--- src/rtl/game_pkg.sv ---
// Shared types and constants for the game sequencer.
package game_pkg;

  typedef enum logic [2:0] {
    IDLE      = 3'd0,
    READY     = 3'd1,
    PLAY      = 3'd2,
    PAUSE     = 3'd3,
    DEATH     = 3'd4,
    CLEAR     = 3'd5,
    GAME_OVER = 3'd6
  } game_state_t;

  localparam int DEF_READY_FRAMES  = 90;
  localparam int DEF_DEATH_FRAMES  = 60;
  localparam int DEF_CLEAR_FRAMES  = 60;
  localparam int DEF_INITIAL_LIVES = 3;
  localparam int DEF_MAX_LEVEL     = 15;

  localparam int LIVES_W = 2;
  localparam int LEVEL_W = 4;

  // Largest of the three timed-state durations; sizes the frame counter.
  function automatic int max3(input int a, input int b, input int c);
    int m;
    m = (a > b) ? a : b;
    return (m > c) ? m : c;
  endfunction

endpackage

--- src/rtl/frame_timer.sv ---
// Frame counter for the timed game states. Counts startOfFrame pulses and
// flags the terminal pulse, i.e. the one on which count == target-1.
module frame_timer #(
  parameter int CNT_W = 8
) (
  input  logic             clk,
  input  logic             reset,
  input  logic             clear,
  input  logic             startOfFrame,
  input  logic [CNT_W-1:0] target,
  output logic             done
);

  logic [CNT_W-1:0] cnt;

  assign done = startOfFrame && (cnt == target - CNT_W'(1));

  // Count frames; restart on clear and after the terminal frame so the next timed state starts at zero.
  always_ff @(posedge clk) begin
    if (reset || clear || done) begin
      cnt <= '0;
    end else if (startOfFrame) begin
      cnt <= cnt + CNT_W'(1);
    end
  end

endmodule

--- src/rtl/game_flow_ctrl.sv ---
// Top-level game sequencer: title / ready / play / pause / death / level
// clear / game over, with lives and level bookkeeping and the mover controls.
module game_flow_ctrl
  import game_pkg::*;
#(
  parameter int READY_FRAMES  = DEF_READY_FRAMES,
  parameter int DEATH_FRAMES  = DEF_DEATH_FRAMES,
  parameter int CLEAR_FRAMES  = DEF_CLEAR_FRAMES,
  parameter int INITIAL_LIVES = DEF_INITIAL_LIVES,
  parameter int MAX_LEVEL     = DEF_MAX_LEVEL
) (
  input  logic               clk,
  input  logic               reset,
  input  logic               startOfFrame,
  input  logic               start_key,
  input  logic               pause_key,
  input  logic               pacman_hit,
  input  logic               dots_cleared,
  output logic               playGame,
  output logic               movers_resetN,
  output logic               maze_reload,
  output logic               score_clear,
  output logic [LIVES_W-1:0] lives,
  output logic [LEVEL_W-1:0] level,
  output game_state_t        game_state
);

  localparam int CNT_W = $clog2(max3(READY_FRAMES, DEATH_FRAMES, CLEAR_FRAMES)) + 1;

  logic             start_prev;
  logic             pause_prev;
  logic             start_edge;
  logic             pause_edge;
  logic             timer_clear;
  logic             timer_done;
  logic [CNT_W-1:0] timer_target;

  assign start_edge = start_key && !start_prev;
  assign pause_edge = pause_key && !pause_prev;

  // Timed states are only ever entered from untimed states or through a
  // terminal frame, so holding the counter clear outside them guarantees
  // it starts from zero on every timed-state entry.
  assign timer_clear = !((game_state == READY) || (game_state == DEATH) ||
                         (game_state == CLEAR));

  // Select the duration of the current timed state.
  always_comb begin
    timer_target = '0;
    case (game_state)
      READY:   timer_target = CNT_W'(READY_FRAMES);
      DEATH:   timer_target = CNT_W'(DEATH_FRAMES);
      CLEAR:   timer_target = CNT_W'(CLEAR_FRAMES);
      default: timer_target = '0;
    endcase
  end

  frame_timer #(
    .CNT_W(CNT_W)
  ) u_frame_timer (
    .clk          (clk),
    .reset        (reset),
    .clear        (timer_clear),
    .startOfFrame (startOfFrame),
    .target       (timer_target),
    .done         (timer_done)
  );

  // Key edge detectors; previous values reset high so a key held through reset does not fire.
  always_ff @(posedge clk) begin
    if (reset) begin
      start_prev <= 1'b1;
      pause_prev <= 1'b1;
    end else begin
      start_prev <= start_key;
      pause_prev <= pause_key;
    end
  end

  // Game state machine with registered mover controls, strobes and counters.
  always_ff @(posedge clk) begin
    if (reset) begin
      game_state    <= IDLE;
      playGame      <= 1'b0;
      movers_resetN <= 1'b0;
      maze_reload   <= 1'b0;
      score_clear   <= 1'b0;
      lives         <= '0;
      level         <= '0;
    end else begin
      maze_reload <= 1'b0;
      score_clear <= 1'b0;
      case (game_state)
        IDLE: begin
          if (start_edge) begin
            game_state    <= READY;
            playGame      <= 1'b0;
            movers_resetN <= 1'b0;
            lives         <= LIVES_W'(INITIAL_LIVES);
            level         <= LEVEL_W'(1);
            maze_reload   <= 1'b1;
            score_clear   <= 1'b1;
          end
        end
        READY: begin
          if (timer_done) begin
            game_state    <= PLAY;
            playGame      <= 1'b1;
            movers_resetN <= 1'b1;
          end
        end
        PLAY: begin
          // A pause edge that loses to a hit or a clear is simply dropped.
          if (pacman_hit) begin
            game_state <= DEATH;
            playGame   <= 1'b0;
            lives      <= (lives == '0) ? '0 : lives - LIVES_W'(1);
          end else if (dots_cleared) begin
            game_state <= CLEAR;
            playGame   <= 1'b0;
          end else if (pause_edge) begin
            game_state <= PAUSE;
            playGame   <= 1'b0;
          end
        end
        PAUSE: begin
          // Movers stay out of reset so their positions freeze rather than restart.
          if (pause_edge) begin
            game_state <= PLAY;
            playGame   <= 1'b1;
          end
        end
        DEATH: begin
          if (timer_done) begin
            game_state    <= (lives == '0) ? GAME_OVER : READY;
            movers_resetN <= 1'b0;
          end
        end
        CLEAR: begin
          if (timer_done) begin
            game_state    <= READY;
            movers_resetN <= 1'b0;
            maze_reload   <= 1'b1;
            level         <= (level >= LEVEL_W'(MAX_LEVEL)) ? LEVEL_W'(MAX_LEVEL)
                                                            : level + LEVEL_W'(1);
          end
        end
        GAME_OVER: begin
          // Lives and level stay visible for the HUD until the next game.
          if (start_edge) begin
            game_state <= IDLE;
          end
        end
        default: begin
          game_state    <= IDLE;
          playGame      <= 1'b0;
          movers_resetN <= 1'b0;
        end
      endcase
    end
  end

endmodule

--- config.mk ---
export PLATFORM = asap7
export DESIGN_NAME = game_flow_ctrl
export DESIGN_NICKNAME = d
export VERILOG_FILES = /design/src/rtl/game_pkg.sv /design/src/rtl/frame_timer.sv /design/src/rtl/game_flow_ctrl.sv
export SDC_FILE = /design/constraint.sdc
export NUM_CORES = 1
export LEC_CHECK = 0
export ABC_AREA = 1
export BUFFER_PORTS_ARGS = -buffer_cell BUFx4_ASAP7_75t_R
export CORE_MARGIN = 2
export CORE_UTILIZATION = 30
export CORNER = TC
export CTS_CLUSTER_DIAMETER = 40
export DETAILED_ROUTE_END_ITERATION = 12
export PLACE_DENSITY = 0.5
export SYNTH_ARGS = -nofsm -noshare
export SYNTH_HDL_FRONTEND = slang
export SYNTH_HIERARCHICAL = 1
export SYNTH_MINIMUM_KEEP_SIZE = 0
export SYNTH_SLANG_ARGS = --single-unit
--- constraint.sdc ---
# times in ps, capacitances in fF
create_clock -name clk -period 1220 [get_ports clk]
set_input_delay 366 -clock clk [delete_from_list [all_inputs] [get_ports clk]]
set_output_delay 366 -clock clk [all_outputs]
set_load 1 [all_outputs]
# Word-level counts from Yosys, hierarchy flattened
# Cells that the tools add are included.
# classes
n_bitwise,3
n_reduce_logical,23
n_mux,32
eq_ne,16
addsub,4
n_lt_le_gt_ge,1
# ops
op,n
3-bit two-way mux,10
3-bit case mux with 7 select lines,1
7-bit case mux with 2 select lines,1
4-bit two-way mux,3
"3-bit == test, second input constant",3
1-bit two-way mux,9
"8-bit by 1-bit adder with 8-bit output, second input constant",1
8-bit == test,1
"2-bit by 1-bit != test with 1-bit output, second input constant",4
"2-bit != test, second input constant",4
4-bit case mux with 2 select lines,1
"7-bit by 1-bit subtractor with 8-bit output, second input constant",1
7-bit AND reduction,1
"3-bit by 2-bit == test with 1-bit output, second input constant",2
2-bit two-way mux,3
3-bit AND reduction,2
3-bit OR reduction,2
1-bit case mux with 5 select lines,1
5-bit AND reduction,1
"4-bit by 1-bit adder with 4-bit output, second input constant",1
"4-bit greater-or-equal comparator, second input constant",1
1-bit logical OR,4
"4-bit != test, second input constant",1
1-bit case mux with 4 select lines,1
12 further kinds,20
# totals
wordCells,89
in_bits,7
output_inout_bits,13
ff_bits,23

# Longest topological paths before layout
# Gate-level depths: netlist of the first run.
# logic_depth
ltp_word,8
ltp_mapped,16
depth_no_buf,16

# By module
# Netlist of the first run, hierarchy kept.
# modules_own_cells
mod,cells_each,area_per_inst_um2,n_inst
game_flow_ctrl,138,16.694,1
frame_timer,84,10.658,1

# Worst setup path before layout of the first run
# OpenSTA, ideal clock, no wires.
# synth_timing
path_type,input to register
start,input startOfFrame
end,register game_state[1]
path_stages,12
n_path_buf,0
setup_time_ps,20.7
arrival_ps,569.2
setup_slack_ps,630.2
path_cell_list,OAI21x1 > AOI21x1 > NAND2x1 > NOR3x1 > NAND3x1 > NOR2x1 > INVx1 > AND3x4 > AOI21x1 > INVx2 > NOR2x1 > AOI21x1
# synth_between
elab_chain_cells,3
# synth_lines
element,line_no,source
"start, declared",game_flow_ctrl.sv:14,"input logic startOfFrame,"
1-bit logical AND *,frame_timer.sv:16,assign done = startOfFrame && (cnt == target - CNT_W'(1));
named net timer_done,game_flow_ctrl.sv:35,logic timer_done;
2-bit by 1-bit != test with 1-bit output (no line),n/a,
7-bit AND reduction (no line) *,n/a,
"end signal, assigned",game_flow_ctrl.sv:135,game_state <= (lives == '0) ? GAME_OVER : READY;
"end, declared",game_flow_ctrl.sv:25,output game_state_t game_state
# Mark *: on every way through the listed nets, which the timed path passes. The rest lies on a longest branch.
# A chain may end at the register's enable or synchronous reset.

# Worst setup path after layout of the first run
# layout_timing
start,register game_state[2]
end,output game_state[2]
# No word-level cell between the ends.

==> results of run 1 <==
==> sequential cells by signal, indices dropped and copies added (netlist names) <==
register and count:
score_clear 1, u_frame_timer/cnt 8, level 4, start_prev 1, playGame 1, maze_reload 1, lives 2, game_state 3
pause_prev 1, movers_resetN 1
==> layout by cell type, fill, tap and decap left out, drive strengths merged <==
| cell type | count |
|---|---|
| OA21 | 3 |
| BUF | 23 |
| XNOR2 | 3 |
| DFFHQN | 23 |
| AOI22 | 1 |
| OR3 | 3 |
| AOI211 | 1 |
| AOI21 | 15 |
| OAI21 | 11 |
| INV | 37 |
| AO21 | 8 |
| NOR3 | 6 |
| OR2 | 4 |
| NAND2 | 30 |
| AND2 | 4 |
| AND3 | 6 |
| NOR2 | 33 |
| TIELO | 5 |
| XOR2 | 12 |
| NAND3 | 16 |
| AND4 | 1 |
==> layer usage <==
| layer | wire [µm] | vias to the layer above |
|---|---|---|
| M4 | 34 | 12 |
| M2 | 196 | 905 |
| M5 | 10 | 0 |
| M1 | - | 736 |
| M3 | 217 | 43 |
| M7 | 0 | - |
| M6 | 0 | 0 |
==> report_power, final <==
group          internal (µW)  switching [µW]
combinational           37.8            59.3
sequential              27.9            7.39
clock                   5.99            7.39
==> cell type report <==
class | count | area (µm²)
tap | 68 | 1.98
sequential | 23 | 6.71
multi-input combinational | 157 | 18.2
inverter | 37 | 1.76
clock buffer | 4 | 0.423
timing repair buffer | 19 | 1.94
tie | 5 | 0.219
fill | 451 | 55.5
==> worst max-delay path, cell delays in order (launching register included) <==
cell and delay (ps):
DFFHQNx1 120, INVx3 37, BUFx4 39
==> through the flow <==
stage / cells / hold slack, ps
after global placement: 309 / 58.9
after CTS: 313 / 58.1
after global routing: 313 / 60.8
final: 313 / 58.8
after detailed placement: 309 / 59.5
after floorplan: 226 / 56.4
==> worst min path at each step <==
stage | startpoint | to | cells after the start
after floorplan | level[3] | level[3] | 1
after global placement | level[3] | level[3] | 1
after detailed placement | level[3] | level[3] | 1
after CTS | level[3] | level[3] | 1
after global routing | level[3] | level[3] | 1
final | level[3] | level[3] | 1
==> kinds of logic after synthesis <==
kind of cell	count (synthesis)	synth area share
simple gates	103	0.417
buf+inv	41	0.0874
compound gates	39	0.160
flops	23	0.245
xor+xnor	15	0.0885
other cells	1	0.00160
==> summary.md, run 1 <==
| Metric | Value |
|---|---|
| Unrepaired setup endpoints after global routing | no |
| Final critical-path required period | 614 ps |
| CTS Buffer Depth | 2 |
| Crit. Startpoint | game_state[2] |
| Most numerous cell in the Yosys netlist | INVx1 |
| Reg2reg end | game_state[1] |
| M2 GRT Util | 0.0696 |
| Synth area leader | DFFHQNx1 |
| Slew Limit Fails | 0 |
| Core ar. | 86.8 µm² |
| Full die area | 184 µm² |
| Fraction of layout cells with a size suffix above 1 | 0.261 |
| Post-CTS Setup Bufs | 0 |
| Hold-fix buffers, CTS | 0 |
| Register-to-register setup slack | 728 ps |
| Fin crit share | 0.504 |
| M4 GRT Util | 0.0142 |
| WS Path Type | reg -> out |
| Maximum vdd drop | 0.00106 V |
| Placement Cell Area | 30.8 µm² |
| Worst slack, placed | 584 ps |
| Pwr dens | 4670 mW/mm² |
| R2R cell count | 15 |
| Worst path required time | 854 ps |
| Max transition margin | 0.545 |
| Sum of negative setup slack | 0 ps |
| Worst hold path class | reg -> reg |
| Worst-Margin Slew | 146 ps |
| Seq/Total Area, Yosys | 0.245 |
| Final hold viol count | 0 |
| Ports | 20 |
| Lkg Pwr | 0.0260 µW |
| Warnings, synthesis | 33 |
| Worst Setup End Kind | output port |
| TritonCTS Buffers | 3 |
| Routed vias | 1696 |
| Die Ht | 13.5 µm |
| Overall Power | 146 µW |
| Clock sinks | 23 |
| Die X | 13.5 µm |
| Slack of the critical path | 606 ps |
| Synth top area cells | DFFHQNx1 25%, NOR2x1 9.6%, NAND3x1 9.4%, NAND2x1 8.0%, XOR2x2 6.4% |
| Antenna cells | 0 |
| GPL Wtd Cong | 0.536 |
| Vias in the first global route | 1686 |
| Async S/R FF share, synth | 0 |
| Finished Core Util | 0.360 |
| Max_cap viols | 0 |
| Synth unique cells | 34 |
| Final WL | 457 µm |
| Status | completed |
| Highest clock rate | 1.63 GHz |
| H-tree depth | 1 |
| Cell row count | 34 |
| Port Buffers | 19 |
| Mean post-synth cell area | 0.123 µm² |
| Largest net degree at the start of global routing | 16 |
| Setup Viol. Count Final | 0 |
| Most frequent cells after synthesis | 33 x INVx1, 30 x NOR2x1, 25 x NAND2x1, 23 x DFFHQNx1, 16 x NAND3x1 |
| Antenna viol nets, final | 0 |
| Design Area, Final | 31.2 µm² |
| Crit path to | game_state[2] |
| Drt wl/cell | 1.46 µm |
| Ys flop type | DFFHQNx1 |
| Clk slew on worst S/H paths | 43 ps |
| CTS Root Cell | BUFx2 |
| GR Util All Layers | 0.0324 |
| R2r startpoint | game_state[0] |
| Number of DRC markers in iteration 0 | 9 |
| Max FO, Critical Path | 12 |
| FF+latch count, synth | 23 |
| Clock latency on the worst-skew pair | 50 ps |
| Post-Syn Instances | 222 |
| Initial Utilization | 0.315 |
| DRC | 0 |
| # nets final | 253 |
| Dpl hpwl | 372 µm |
| Post-CTS Resized | 0 |
| Final clock skew | 4.28 ps |
| Critical path data arrival time | 248 ps |
| TritonCTS clock tree | done |
| Synthesized cell area | 27.4 µm² |
| Synth top area share | 0.245 |
| Area grow syn2layout | 14.2% |
| Startpoint Class | flip-flop |
| Drt pass-1 iters | 2 |
| M3 Use GR | 0.0655 |
| First-pass GRT wire length | 782 µm |
| Gr busiest metal | M2 |
| Overflow after GRT | 0 |
| Vias per inst | 5.42 |
Note: power is estimated with default switching activity, not from simulation.
==> run 2: changes to the inputs <==
Settings changed: ABC_AREA 1 to 0, PLACE_DENSITY 0.5 to 0.51.
Clock period 1220 ps to 640 ps, I/O delays scaled along.
==> summary.md, run 2 <==
| Metric | Value |
|---|---|
| Initial Utilization | 0.317 (was 0.315) |
| Fin crit share | 0.857 |
| Antenna viol nets, final | 0 (unchanged) |
| Worst hold path class | reg -> reg (unchanged) |
| Most common cell after layout, fill and taps aside | DFFHQNx1 (was INVx1) |
| Number of DRC markers in iteration 0 | 51 (was 9) |
| Overflow after GRT | 0 (unchanged) |
| DR WL M3 | 217 µm (unchanged) |
| First-pass GRT wire length | 689 µm (was 782 µm) |
| Synth top area cells | DFFHQNx1 31%, AND3x1 5.7%, OR3x1 5.3%, NOR2x1 4.8%, OAI21x1 4.8% (was DFFHQNx1 25%, NOR2x1 9.6%, NAND3x1 9.4%, NAND2x1 8.0%, XOR2x2 6.4%) |
| Post-CTS Setup Bufs | 0 (unchanged) |
| Lkg Pwr | 0.0214 µW (was 0.0260 µW) |
| Ys flop type | DFFHQNx1 (unchanged) |
| Maximum vdd drop | 0.00129 V (was 0.00106 V) |
| WL M4 | 26 µm (was 34 µm) |
| Layout fillers | 337 (was 451) |
| Slew Limit Fails | 0 (unchanged) |
| GPL Wtd Cong | 0.557 (was 0.536) |
| Max_cap viols | 0 (unchanged) |
| WS Path Type | reg -> reg (was reg -> out) |
| Max transition margin | 0.563 (was 0.545) |
| Clock share of power | 0.109 (was 0.092) |
| Final critical-path required period | 549 ps |
| Synthesized cell area | 21.7 µm² (was 27.4 µm²) |
| Main combinational cell family by area after synthesis | simple AND/OR/NAND/NOR gates (unchanged) |
| Synth area leader | DFFHQNx1 (unchanged) |
| XOR/XNOR Fraction of Synth Area | 0.0822 (was 0.0885) |
| Most frequent cells after synthesis | 23 x DFFHQNx1, 15 x INVx1, 14 x AND3x1, 13 x OR3x1, 12 x NOR2x1 (was 33 x INVx1, 30 x NOR2x1, 25 x NAND2x1, 23 x DFFHQNx1, 16 x NAND3x1) |
| Dpl hpwl | 332 µm (was 372 µm) |
| # nets final | 197 (was 253) |
| Crit. Startpoint | game_state[0] (was game_state[2]) |
| Adder-Cell Fraction of Synth Area | 0 (unchanged) |
| Final clock skew | 4.76 ps (was 4.28 ps) |
| Post-Syn Instances | 173 (was 222) |
| Commonest cells after routing, fill and taps aside | 23 x DFFHQNx1, 19 x BUFx4, 15 x INVx1, 14 x AND3x1, 13 x OR3x1 (was 33 x INVx1, 30 x NOR2x1, 25 x NAND2x1, 23 x DFFHQNx1, 19 x BUFx4) |
| Biggest regs | u_frame_timer/cnt: 8 flops, level: 4 flops, game_state: 3 flops (unchanged) |
| Top Layer Used | M5 (unchanged) |
| Internal power | 111 µW (was 71.7 µW) |
| Warnings, synthesis | 33 (unchanged) |
| Clock latency on the worst-skew pair | 50 ps (about the same) |
| Simple-Gate Fraction of Synth Area | 0.349 (was 0.417) |
| Synth top area share | 0.310 (was 0.245) |
| Final hold slack | 67.8 ps (was 58.8 ps) |
| Number of flip-flops in the largest register | 8 (unchanged) |
| Core ar. | 68.2 µm² (was 86.8 µm²) |
| TritonCTS clock tree | done (unchanged) |
| Die X | 12.5 µm (was 13.5 µm) |
| Most numerous cell in the Yosys netlist | DFFHQNx1 (was INVx1) |
| CTS Buffer Depth | 2 (unchanged) |
| Mean post-synth cell area | 0.125 µm² (was 0.123 µm²) |
| Clk slew on worst S/H paths | 41 ps (was 43 ps) |
| Antenna cells | 0 (unchanged) |
| Drt pass-1 iters | 2 (unchanged) |
| Worst Setup End Kind | flip-flop (was output port) |
| H-tree depth | 1 (unchanged) |
| Highest clock rate | 1.82 GHz |
| Routed vias | 1546 (was 1696) |
| HP Start | lives[1] (was level[3]) |
| Vias per inst | 6.21 (was 5.42) |
| GR Util All Layers | 0.0341 (was 0.0324) |
| Psw | 70.8 µW (was 74.1 µW) |
| Startpoint Class | flip-flop (unchanged) |
| R2R cell count | 11 (was 15) |
| FF+latch count, synth | 23 (unchanged) |
| Worst-Margin Slew | 140 ps (was 146 ps) |
| Sum of negative setup slack | 0 ps (unchanged) |
| Sw Share | 0.390 (was 0.508) |
| R2r startpoint | game_state[0] (unchanged) |
| Unrepaired setup endpoints after global routing | no (unchanged) |
| Max FO, Critical Path | 12 (unchanged) |
| Clock sinks | 23 (unchanged) |
| Status | completed (unchanged) |
| Area grow syn2layout | 14.7% (was 14.2%) |
| Hold-fix buffers, CTS | 0 (unchanged) |
| Final hold viol count | 0 (unchanged) |
| TritonCTS Buffers | 3 (unchanged) |
| Vias in the first global route | 1490 (was 1686) |
| Full die area | 156 µm² (was 184 µm²) |
| Ports | 20 (unchanged) |
| Overall Power | 182 µW (was 146 µW) |
| Pwr dens | 7310 mW/mm² (was 4670 mW/mm²) |
| CTS Root Cell | BUFx2 (unchanged) |
| Synth unique cells | 34 (unchanged) |
| Placement Cell Area | 24.6 µm² (was 30.8 µm²) |
| Worst Hold Path Cells | 2 (was 1) |
| Port Buffers | 19 (unchanged) |
| DRC | 0 (unchanged) |
| Async S/R FF share, synth | 0 (unchanged) |
| Post-CTS Resized | 0 (unchanged) |
| Final WL | 424 µm (was 457 µm) |
| Routed M2 length | 166 µm (was 196 µm) |
| Largest net degree at the start of global routing | 17 (was 16) |
| Design Area, Final | 24.8 µm² (was 31.2 µm²) |
| Setup Viol. Count Final | 0 (unchanged) |
| Fraction of layout cells with a size suffix above 1 | 0.354 (was 0.261) |
| Seq/Total Area, Yosys | 0.310 (was 0.245) |
| Die Ht | 12.5 µm (was 13.5 µm) |
| Sequential Power Share | 0.356 (was 0.242) |
| Largest Register | u_frame_timer/cnt (unchanged) |
| Comb pwr share | 0.535 (was 0.666) |
| Cell row count | 30 (was 34) |
| Drt wl/cell | 1.70 µm (was 1.46 µm) |
| Critical path data arrival time | 590 ps (was 248 ps) |
| Worst path required time | 682 ps (was 854 ps) |
| Compound-Gate Fraction of Synth Area | 0.180 (was 0.160) |
## run 2: kinds of logic after synthesis
| logic type | Yosys count |
|---|---|
| DFF | 23 |
| other | 1 |
| buffers and inverters | 26 |
| AOI/OAI and AO/OA | 34 |
| xor gates and xnor gates | 11 |
| and+or+nand+nor | 78 |
## run 2: worst max-delay path, cell delays in order, from the launching register on
cell and delay (ps):
DFFHQNx1 104, INVx2 36, AND3x1 47, OR5x1 67, OR3x1 34, AO22x1 26
OR5x1 72, INVx1 31, AO21x1 28, AND3x1 41, AO21x1 25, OA211x2 26
## run 2: area by class of cell
| cell class | count | area, µm² | area share |
|---|---|---|---|
| sequential | 23 | 6.71 | 0.270 |
| multi-input combinational | 123 | 13.2 | 0.533 |
| timing repair buffer | 19 | 1.94 | 0.0781 |
| inverter | 18 | 0.831 | 0.0335 |
| tap | 60 | 1.75 | 0.0704 |
| clock buffer | 4 | 0.292 | 0.0117 |
| tie | 2 | 0.0875 | 0.00352 |
## run 2: layer usage
metal | GRT usage | vias to the layer above
M1 | - | 635
M2 | 0.0696 | 828
M3 | 0.0717 | 65
M4 | 0.0138 | 18
M5 | 0.00934 | 0
M6 | 0 | 0
M7 | 0 | -
## run 2: metrics by stage
step / util / cells / worst slack [ps]
floorplan: - / 174 / 154
global placement: 0.360 / 245 / 103
detailed placement: 0.360 / 245 / 91.5
CTS: 0.364 / 249 / 92.0
global route: 0.364 / 249 / 71.0
finish: 0.364 / 249 / 91.4
## run 2: final timing paths
| path | slack (ps) | end |
|---|---|---|
| setup / recovery | 91 | level[1] |
| hold / removal | 68 | lives[1] |
| setup reg to reg | 91 | level[1] |
| hold reg to reg | 68 | lives[1] |
## run 2: power groups by stage
stage / registers [µW] / clock network (µW) / logic, µW
floorplan: 60.1 / 0 / 88.6
global placement: 66.7 / 0 / 96.9
detailed placement: 66.7 / 0 / 97.5
CTS: 64.6 / 20.4 / 97.6
global route: 65.3 / 21.7 / 102
finish: 64.7 / 19.8 / 97.0
==> run 3: changes to the inputs <==
Settings changed: ABC_AREA 0 to 1, PLACE_DENSITY 0.51 to 0.5, REMOVE_ABC_BUFFERS from default to 1.
==> summary.md, run 3 (synthesized netlist as in run 1, its figures left out) <==
| Metric | Value |
|---|---|
| Worst Setup End Kind | flip-flop (unchanged) |
| Clk slew on worst S/H paths | 47 ps (was 41 ps) |
| Hold-fix buffers, CTS | 0 (unchanged) |
| Fraction of layout cells with a size suffix above 1 | 0.261 (was 0.354) |
| TritonCTS clock tree | done (unchanged) |
| Fin crit share | 0.771 (was 0.857) |
| Layout fillers | 452 (was 337) |
| Worst hold path class | reg -> reg (unchanged) |
| Drt pass-1 iters | 4 (was 2) |
| CTS Root Cell | BUFx2 (unchanged) |
| Core ar. | 86.8 µm² (was 68.2 µm²) |
| Finished Core Util | 0.363 (was 0.364) |
| Die Ht | 13.5 µm (was 12.5 µm) |
| Largest net degree at the start of global routing | 16 (was 17) |
| Overflow after GRT | 0 (unchanged) |
| Highest clock rate | 2.03 GHz (was 1.82 GHz) |
| Number of DRC markers in iteration 0 | 34 (was 51) |
| Final clock skew | 4.70 ps (was 4.76 ps) |
| Area grow syn2layout | 15.1% (was 14.7%) |
| Maximum vdd drop | 0.00228 V (was 0.00129 V) |
| Final critical-path required period | 493 ps (was 549 ps) |
| Routed vias | 1670 (was 1546) |
| Critical path data arrival time | 533 ps (was 590 ps) |
| Post-CTS Setup Bufs | 0 (unchanged) |
| Final hold slack | 56.6 ps (was 67.8 ps) |
| Antenna viol nets, final | 0 (unchanged) |
| Startpoint Class | flip-flop (unchanged) |
| DRC | 0 (unchanged) |
| H-tree depth | 1 (unchanged) |
| Dpl hpwl | 369 µm (was 332 µm) |
| Worst-Margin Slew | 145 ps (was 140 ps) |
| Drt wl/cell | 1.49 µm (was 1.70 µm) |
| GPL Wtd Cong | 0.556 (was 0.557) |
| CTS Buffer Depth | 2 (unchanged) |
| Routed M2 length | 200 µm (was 166 µm) |
| Slack of the critical path | 147 ps (was 91.4 ps) |
| DR WL M3 | 221 µm (was 217 µm) |
| Max transition margin | 0.547 (was 0.563) |
| Largest Register | u_frame_timer/cnt (unchanged) |
| Final hold viol count | 0 (unchanged) |
| First-pass GRT wire length | 782 µm (was 689 µm) |
| Post-CTS Resized | 0 (unchanged) |
| Antenna cells | 0 (unchanged) |
| Commonest cells after routing, fill and taps aside | 33 x INVx1, 30 x NOR2x1, 25 x NAND2x1, 23 x DFFHQNx1, 19 x BUFx4 (was 23 x DFFHQNx1, 19 x BUFx4, 15 x INVx1, 14 x AND3x1, 13 x OR3x1) |
| Die X | 13.5 µm (was 12.5 µm) |
| # nets final | 253 (was 197) |
| WS Path Type | reg -> reg (unchanged) |
| Ports | 20 (unchanged) |
| Number of flip-flops in the largest register | 8 (unchanged) |
| Slew Limit Fails | 0 (unchanged) |
| Full die area | 184 µm² (was 156 µm²) |
| Initial Utilization | 0.315 (was 0.317) |
| Clock latency on the worst-skew pair | 52 ps (was 50 ps) |
| R2R cell count | 15 (was 11) |
| Cell row count | 34 (was 30) |
| Worst path required time | 680 ps (was 682 ps) |
| Most common cell after layout, fill and taps aside | INVx1 (was DFFHQNx1) |
| Status | completed (unchanged) |
| Unrepaired setup endpoints after global routing | no (unchanged) |
| Vias in the first global route | 1664 (was 1490) |
| Lkg Pwr | 0.0264 µW (was 0.0214 µW) |
| Worst Hold Path Cells | 1 (was 2) |
| Vias per inst | 5.34 (was 6.21) |
| Setup Viol. Count Final | 0 (unchanged) |
| Pwr dens | 9140 mW/mm² (was 7310 mW/mm²) |
| Biggest regs | u_frame_timer/cnt: 8 flops, level: 4 flops, game_state: 3 flops (unchanged) |
| TritonCTS Buffers | 3 (unchanged) |
| Sum of negative setup slack | 0 ps (unchanged) |
| Worst slack, placed | 150 ps (was 91.5 ps) |
| Max_cap viols | 0 (unchanged) |
| Port Buffers | 19 (unchanged) |
| WL M4 | 34 µm (was 26 µm) |
| Max FO, Critical Path | 9 (was 12) |
| Clock sinks | 23 (unchanged) |
| Final WL | 465 µm (was 424 µm) |
| GR Util All Layers | 0.0330 (was 0.0341) |
run 3: changes by cell type in the layout (fill, tap and decap cells not counted), moves of 10 or more:
cell	delta
NOR2x1	+18
NAND3x1	+14
OR3x1	-10
AOI21x1	+15
AND3x1	-10
INVx1	+18
NAND2x1	+21
run 3: worst max-delay path, stage by stage (launching register included):
cell and delay (ps):
DFFHQNx1 107, INVx3 36, AND3x2 58, NOR2x1 35, NAND2x2 26, OAI21x1 14, NAND3x1 22, NAND2x1 14
NAND3x1 22, NOR2x1 21, INVx1 20, AND3x4 32, AOI21x1 19, INVx2 20, NOR2x1 16, AOI21x1 13
run 3: report_power, final:
part	internal [µW]	switching (µW)	total, µW
clock network	20.3	15.2	35.6
registers	53.2	14.1	67.2
logic	72.1	113	185
total	146	142	288
run 3: metal layers:
| layer | part of all wire | track usage |
|---|---|---|
| M7 | 0 | 0 |
| M6 | 0 | 0 |
| M5 | 0.019 | 0.00671 |
| M4 | 0.073 | 0.0190 |
| M3 | 0.48 | 0.0645 |
| M2 | 0.43 | 0.0705 |
run 3: path summary, 6_finish.rpt:
kind / from / to / slack (ps)
worst max register to register: game_state[0] / game_state[1] / 147
worst min register to register: level[3] / level[3] / 57
worst max-delay path: game_state[0] / game_state[1] / 147
worst min-delay path: level[3] / level[3] / 57
run 3: metrics by stage:
step	total power, µW	std cells	cell area (µm²)
floorplan	229	222	26.9
global route	301	313	31.5
global placement	258	309	30.8
finish	288	313	31.5
detailed placement	256	309	30.8
CTS	291	313	31.5
run 3: cell type report:
class / count / area, µm² / area share
clock buffer: 4 / 0.656 / 0.0208
sequential: 23 / 6.71 / 0.213
inverter: 37 / 1.76 / 0.0560
multi-input combinational: 157 / 18.2 / 0.579
tap: 68 / 1.98 / 0.0630
timing repair buffer: 19 / 1.94 / 0.0616
tie: 5 / 0.219 / 0.00695
